`src/rtl/vram_wr_arb.sv`:
```
// VRAM write-port arbiter: round-robin between a host write requester and a
// block-fill engine, issuing at most one registered RAM write per clock.
module vram_wr_arb #(
  parameter int C_DAT_W = 72,
  parameter int C_ADR_W = 10
) (
  input  logic               CK_i,
  input  logic               RST_i,
  input  logic               HREQ_i,
  input  logic [C_ADR_W-1:0] HA_i,
  input  logic [C_DAT_W-1:0] HD_i,
  output logic               HACK_o,
  input  logic               FILL_START_i,
  input  logic [C_ADR_W-1:0] FILL_BASE_i,
  input  logic [C_ADR_W:0]   FILL_LEN_i,
  input  logic [C_DAT_W-1:0] FILL_DAT_i,
  input  logic               FILL_ABORT_i,
  output logic               FILL_BUSY_o,
  output logic               FILL_DONE_o,
  output logic               WE_o,
  output logic [C_ADR_W-1:0] WA_o,
  output logic [C_DAT_W-1:0] WD_o
);

  typedef enum logic [1:0] {IDLE, FILL, DONE} state_t;

  localparam logic [C_ADR_W:0] CNT_ONE = {{C_ADR_W{1'b0}}, 1'b1};

  state_t             state;
  state_t             state_nxt;
  logic [C_ADR_W-1:0] fill_adr;
  logic [C_ADR_W:0]   fill_cnt;
  logic [C_DAT_W-1:0] fill_dat;
  logic               last_fill;
  logic               fill_req;
  logic               grant_host;
  logic               grant_fill;

  // last_fill set means the fill engine won most recently, so the host wins a tie
  always_comb begin
    fill_req   = (state == FILL) && (fill_cnt != '0);
    grant_host = HREQ_i && !RST_i && (!fill_req || last_fill);
    grant_fill = fill_req && !RST_i && (!HREQ_i || !last_fill);
  end

  assign HACK_o      = grant_host;
  assign FILL_BUSY_o = (state == FILL);
  assign FILL_DONE_o = (state == DONE);

  always_comb begin
    state_nxt = state;
    case (state)
      IDLE: if (FILL_START_i) state_nxt = (FILL_LEN_i != '0) ? FILL : DONE;
      FILL: if (FILL_ABORT_i || (grant_fill && fill_cnt == CNT_ONE)) state_nxt = DONE;
      DONE: state_nxt = IDLE;
      default: state_nxt = IDLE;
    endcase
  end

  always_ff @(posedge CK_i) begin
    if (RST_i) begin
      state     <= IDLE;
      fill_adr  <= '0;
      fill_cnt  <= '0;
      fill_dat  <= '0;
      last_fill <= 1'b1;
      WE_o      <= 1'b0;
      WA_o      <= '0;
      WD_o      <= '0;
    end else begin
      state <= state_nxt;
      // Fill parameters load only from IDLE; a start pulse mid-fill is ignored
      if (state == IDLE && FILL_START_i) begin
        fill_adr <= FILL_BASE_i;
        fill_cnt <= FILL_LEN_i;
        fill_dat <= FILL_DAT_i;
      end else if (grant_fill) begin
        fill_adr <= fill_adr + 1'b1;
        fill_cnt <= fill_cnt - 1'b1;
      end
      if (grant_host)      last_fill <= 1'b0;
      else if (grant_fill) last_fill <= 1'b1;
      WE_o <= grant_host || grant_fill;
      if (grant_host) begin
        WA_o <= HA_i;
        WD_o <= HD_i;
      end else if (grant_fill) begin
        WA_o <= fill_adr;
        WD_o <= fill_dat;
      end
    end
  end

endmodule

```
`config.mk`:
```
export PLATFORM = asap7
export DESIGN_NAME = vram_wr_arb
export DESIGN_NICKNAME = d
export VERILOG_FILES = /design/src/rtl/vram_wr_arb.sv
export SDC_FILE = /design/constraint.sdc
export NUM_CORES = 1
export LEC_CHECK = 0
export BUFFER_PORTS_ARGS = -buffer_cell BUFx2_ASAP7_75t_R
export CAP_MARGIN = 20
export CORE_MARGIN = 1
export CORE_UTILIZATION = 40
export CORNER = BC
export DETAILED_ROUTE_END_ITERATION = 10
export HOLD_SLACK_MARGIN = 2.0
export PLACE_DENSITY_LB_ADDON = 0.15
export SLEW_MARGIN = 20
export SYNTH_ARGS = -nofsm -noshare
export SYNTH_HDL_FRONTEND = slang
export SYNTH_SLANG_ARGS = --single-unit
```
`constraint.sdc`:
```
# times in ps, capacitances in fF
create_clock -name CK_i -period 300 [get_ports CK_i]
set_input_delay 90 -clock CK_i [delete_from_list [all_inputs] [get_ports CK_i]]
set_output_delay 90 -clock CK_i [all_outputs]
set_load 1 [all_outputs]
```
==> results of run 1 <==
[cell usage in the layout, fill, tap and decap left out, types with 2 or more instances in the layout]
| cell type | Yosys | final |
|---|---|---|
| AND3x1 | 11 | 10 |
| BUFx4f | 0 | 2 |
| OR3x1 | 9 | 9 |
| OR5x1 | 3 | 3 |
| NAND2x1 | 8 | 7 |
| AO32x1 | 35 | 35 |
| AOI21x1 | 8 | 8 |
| INVx3 | 0 | 3 |
| DFFHQNx2 | 0 | 2 |
| INVx1 | 182 | 181 |
| AO22x1 | 2 | 2 |
| AOI211x1 | 5 | 5 |
| AO22x2 | 51 | 51 |
| AO21x1 | 84 | 84 |
| OAI21x1 | 5 | 5 |
| OA211x2 | 129 | 129 |
| NAND2x2 | 1 | 2 |
| DFFHQNx1 | 179 | 177 |
| OA21x2 | 12 | 12 |
| INVx5 | 0 | 3 |
| AO221x1 | 5 | 5 |
| XNOR2x2 | 3 | 3 |
| BUFx2 | 78 | 265 |
| BUFx3 | 6 | 28 |
| NOR2x2 | 2 | 2 |
| AOI221x1 | 3 | 3 |
| AND2x2 | 10 | 9 |
| BUFx10 | 0 | 16 |
| OR4x1 | 53 | 53 |
| BUFx6f | 7 | 10 |
| OR2x2 | 77 | 77 |
| AND4x1 | 7 | 7 |
| BUFx12 | 0 | 5 |
| NOR2x1 | 35 | 35 |
| AND5x1 | 2 | 2 |
[sequential cells by signal, indices dropped and copies added (netlist names)]
| name | count |
|---|---|
| WD_o | 72 |
| fill_dat | 72 |
| fill_cnt | 11 |
| WA_o | 10 |
| fill_adr | 10 |
| state | 2 |
| WE_o | 1 |
| last_fill | 1 |
[kinds of logic (layout without fill, tap and decap cells)]
logic type	count (synthesis)	in the layout	synth area share [%]
AOI/OAI and AO/OA	341	341	30.68
xor gates and xnor gates	4	4	0.4984
DFF	179	179	40.55
buffers and inverters	274	517	12.01
and+or+nand+nor	222	222	16.26
[layout make-up]
class                   count  area [µm²]  area share, %
clock buffers              25       5.205          3.368
clock inverters             7      0.6415         0.4151
flip-flops and latches    179       52.23          33.79
multi-input cells         567       61.44          39.75
inverters                 182       7.975          5.160
repair buffers            303       23.23          15.03
well taps                 132       3.849          2.490
[report_power, final]
| part | internal, mW | switching (mW) | total (mW) | leakage [nW] |
|---|---|---|---|---|
| Sequential | 1.05 | 0.0478 | 1.10 | 28.9 |
| Combinational | 0.390 | 0.347 | 0.737 | 60.6 |
| Clock | 0.503 | 0.365 | 0.868 | 5.47 |
[worst max-delay path: stages, from the launching register on]
cell,delay [ps]
DFFHQNx2,44
AND5x2,34
AND3x4,22
OA211x2,20
BUFx2,15
[synthesized netlist by cell type]
| master | number |
|---|---|
| AND3x2 | 1 |
| AND3x1 | 11 |
| OR5x1 | 3 |
| AND2x2 | 10 |
| OAI22x1 | 1 |
| AO22x2 | 51 |
| OAI21x1 | 5 |
| AND4x1 | 7 |
| AOI21x1 | 8 |
| NAND3x1 | 1 |
| OA21x2 | 12 |
| NAND2x2 | 1 |
| OR3x1 | 9 |
| NAND2x1 | 8 |
| AO221x1 | 5 |
| OR2x2 | 77 |
| AOI211x1 | 5 |
| BUFx6f | 7 |
| OR4x1 | 53 |
| XNOR2x2 | 3 |
| AO21x1 | 84 |
| AND5x1 | 2 |
| OA211x2 | 129 |
| INVx1 | 182 |
| AND5x2 | 1 |
| DFFHQNx1 | 179 |
| XOR2x2 | 1 |
| OA31x2 | 1 |
| NOR2x1 | 35 |
| AOI221x1 | 3 |
| AND4x2 | 1 |
| AO22x1 | 2 |
| AO32x1 | 35 |
| NOR2x2 | 2 |
| BUFx3 | 6 |
| BUFx2 | 78 |
| BUFx12f | 1 |
[metrics by stage]
stage / util (%) / std cells
2_1_floorplan: - / 1020
3_3_place_gp: 46.36 / 1353
3_5_place_dp: 46.36 / 1353
4_1_cts: 48.41 / 1392
5_1_grt: 48.53 / 1395
6_report: 48.53 / 1395
[worst paths after layout]
kind	from	endpoint	slack, ps	depth (start not counted)
worst max-delay path	fill_cnt[9]$_SDFFE_PP0P_	HACK_o	8	4
worst min-delay path	HD_i[7]	WD_o[7]$_SDFFE_PP0P_	36	2
worst max register to register	fill_cnt[9]$_SDFFE_PP0P_	WD_o[39]$_SDFFE_PP0P_	60	6
worst min register to register	fill_cnt[0]$_SDFFE_PP0P_	fill_cnt[0]$_SDFFE_PP0P_	41	1
[routing by layer]
metal  vias up  track usage (%)  wire length, µm
M1        4034                -                -
M2        5615            25.08             1437
M3         658            19.69             1548
M4         150            3.753              331
M5           0            3.094              146
M6           0                0                0
M7           -                0                0
[timing repair]
item / CTS / global route
setup buffers: 7 / 3
setup endpoints to repair: 1 / 1
pin swaps: 2 / 1
resized for setup: 3 / 1
hold buffers: 0 / 0
==> run metrics, run 1 <==
max_slew headroom 49.81%; gp weighted congestion 0.5441; Mapped Cells 1,020; core area 318.5 µm²; Critical Path End Type primary output; syn_nets 1,200; Peak VDD IR 0.004844 V; number of global-route vias before repair 9,949; post-synth top area share 40.55%; pre-CTS setup slack 40.26 ps; Worst setup SP type flip-flop; fillcell total 1,719; Hold Crit Class in -> reg; grt ovf 0; hold_ws 35.88 ps; Post-Syn Area per Cell 0.1262 µm²; post-synth top area cell DFFHQNx1; Vias/cell 7.496; RSZ-0062 raised after global routing no; setup tns final 0 ps; critical path class reg -> out; status complete, no violations; Warnings, synthesis 1; CTS Buf Count 17; via count 10.46k; post-synthesis register bit count 179; Global Route Usage Sum 10.53%; leak pwr 94.93 nW; Worst Path Required 210 ps; final wirelength 3.464 mm; Overall Power 2.701 mW; antenna cells 0; final setup margin 7.747 ps; slew of the pin with the lowest slew margin 160.6 ps; io pins 266; IO Port Bufs 265; Synth area leaders DFFHQNx1, OA211x2, INVx1, AO22x2, AO21x1; HPWL after DPL 2.350 mm; Setup-failing EPs final 0; synth unique cells 37; sequential fraction of the synthesis area 40.55%; Final Cell Area 154.6 µm²; Final Max Slew Viols 0; H-tree Lvls 4; period utilisation layout 97.42%; mapped cell area 128.7 µm²; Clock Skews 5.792 ps; row cnt 66; number of max-cap violations 0; Initial Util 40.41%; CTS tree built; wire length per cell 2.483 µm; min Tclk post-route 292.3 ps; clk root buf BUFx4; Die ar. 397.6 µm²; share of cells above drive strength 1 49.96%; Sink Count 179; First-pass DRT Iterations 4; largest net degree at the start of global routing 94; critical path fanouts, max 3; insertion delay to the later sink of the worst-skew pair 67 ps; Final nets 1,430; placed cell area 147.7 µm²; pwr dens 17,480 mW/mm²; CTS clock-pin slew for the worst setup and hold paths 14 ps; critical path arrival 202 ps; Die Wd 19.94 µm; Fin. Hold Viols 0; Area Overhead vs Synth 20.07%; Residual DRC 0; Max Clock Freq 3422 MHz; die height 19.94 µm; DRT iter0 DRCs 258; Max clock buf depth 2; Detail Route Antenna Nets 0; first-pass GRT wire length 5.200 mm
Note: power is estimated with default switching activity, not from simulation.
==> inputs of run 2 (changes only) <==
SETUP_SLACK_MARGIN = 50.0   (was default)
==> run 2 against run 1 <==
Compared with the run above: fmax is 1.3% higher; global-route usage is 0.31 points lower; sequential power about the same; register-to-register slack got worse by 4 ps; non-clock buffer count rose by 5; routed wire length fell by 1.9%; power shrank 3.7%; largest cell class unchanged.
==> run metrics, run 2 (synthesized netlist as in run 1, its figures left out) <==
via count 10.50k; Placed Cells 1,352; NetSw 0.7747 mW; number of max-cap violations 0; Global Route Usage Sum 10.22%; Comb pwr share 28.7%; leak pwr 95.12 nW; CTS clock-pin slew for the worst setup and hold paths 17 ps; Final Cell Area 155.1 µm²; largest net degree at the start of global routing 94; critical path class reg -> out; Die ar. 397.6 µm²; insertion delay to the later sink of the worst-skew pair 66 ps; Final nets 1,435; Critical Path End Type primary output; Setup-failing EPs final 0; First-pass DRT Iterations 4; commonest non-fill, non-tap cell in the layout BUFx2; Peak VDD IR 0.004979 V; Worst Path Required 210 ps; status complete, no violations; GR peak layer M2; Residual DRC 0; Reg power frac 42.0%; Hold Buf Count CTS 0; CTS Buf Count 17; M4 Use GR 3.424%; Clock power frac 29.3%; RSZ-0062 raised after global routing yes; most frequent cells in the layout BUFx2, INVx1, DFFHQNx1; grt ovf 0; share of cells above drive strength 1 50.39%; HPWL after DPL 2.291 mm; Vias/cell 7.500; Clock Skews 5.822 ps; Sink Count 179; Util after Layout 48.70%; placed cell area 147.7 µm²; die height 19.94 µm; Largest regs WD_o x72, fill_dat x72, fill_cnt x11; Detail Route Antenna Nets 0; critical path arrival 199 ps; Final Max Slew Viols 0; wire length per cell 2.428 µm; first-pass GRT wire length 5.097 mm; pwr dens 16,780 mW/mm²; M2 Use GR 23.92%; sw frac 29.77%; Die Wd 19.94 µm; IO Port Bufs 265; min Tclk post-route 288.6 ps; Worst setup SP type flip-flop; row cnt 66; R2R Setup Slk 56 ps; Fin. Hold Viols 0; M3 Usage GRT 19.49%; hold_ws 36.08 ps; setup tns final 0 ps; slew of the pin with the lowest slew margin 201.1 ps; core area 318.5 µm²; Max clock buf depth 2; DRT iter0 DRCs 298; Hold Crit Class in -> reg; Pint 1.827 mW; max_slew headroom 37.17%; Cell Count, Final, Fillers Out 1,400; Max Clock Freq 3465 MHz; number of global-route vias before repair 9,830; period utilisation layout 96.19%; final setup margin 11.43 ps; Overall Power 2.602 mW; gp weighted congestion 0.5360; clk root buf BUFx4; critical path fanouts, max 2; CTS tree built; antenna cells 0; Area Overhead vs Synth 20.49%; H-tree Lvls 4; io pins 266; final wirelength 3.399 mm; Initial Util 40.41%; pre-CTS setup slack 31.06 ps
==> run 2: cell types whose count changed in the layout (fill, tap and decap cells not counted) <==
cell / delta
INVx3: +2
DFFHQNx1: -1
DFFHQNx2: +1
BUFx4f: +1
BUFx24: -1
INVx4: +1
BUFx2: -2
BUFx3: +3
CKINVDCx5p33: +3
INVx1: -2
BUFx6f: +3
BUFx12: -4
INVx6: +1
==> run 2: worst max-delay path, cell delays in order, from the launching register on <==
cell and delay (ps):
DFFHQNx2 44, AND5x2 32, AND3x4 21, OA211x2 20
BUFx3 14
==> run 2: final cells by class <==
cell class | count | area, µm²
repair buffers | 308 | 23.90
flip-flops and latches | 179 | 52.24
multi-input cells | 567 | 61.44
clock inverters | 12 | 1.764
clock buffers | 20 | 3.835
inverters | 182 | 8.077
well taps | 132 | 3.849
fillers | 1731 | 163.4
==> run 2: layer usage <==
layer | vias to the layer above | routed length (µm) | share of wire (%)
M6 | 0 | 0 | 0
M3 | 634 | 1522 | 45
M2 | 5674 | 1388 | 41
M4 | 148 | 320 | 9.4
M5 | 0 | 168 | 4.9
M1 | 4044 | - | -
M7 | - | 0 | 0
==> run 2: power by group through the flow <==
stage	logic (mW)	registers [mW]	clock network (mW)
detailed placement	0.721	1.13	0
global route	0.782	1.10	0.796
finish	0.747	1.09	0.762
floorplan	0.572	1.12	0
global placement	0.718	1.13	0
CTS	0.748	1.09	0.770
==> run 2: path summary, 6_finish.rpt <==
check,start,endpoint,depth (start not counted)
setup / recovery,fill_cnt[9]$_SDFFE_PP0P_,HACK_o,4
hold / removal,HD_i[10],WD_o[10]$_SDFFE_PP0P_,2
setup reg to reg,fill_cnt[9]$_SDFFE_PP0P_,WD_o[26]$_SDFFE_PP0P_,8
hold reg to reg,fill_adr[4]$_SDFFE_PP0P_,fill_adr[4]$_SDFFE_PP0P_,1
==> run 2: what timing repair did <==
action | CTS | global route
setup buffers | 16 | 0
resized for setup | 12 | 3
gates cloned | 0 | 0
setup endpoints to repair | 76 | 68
pin swaps | 3 | 3
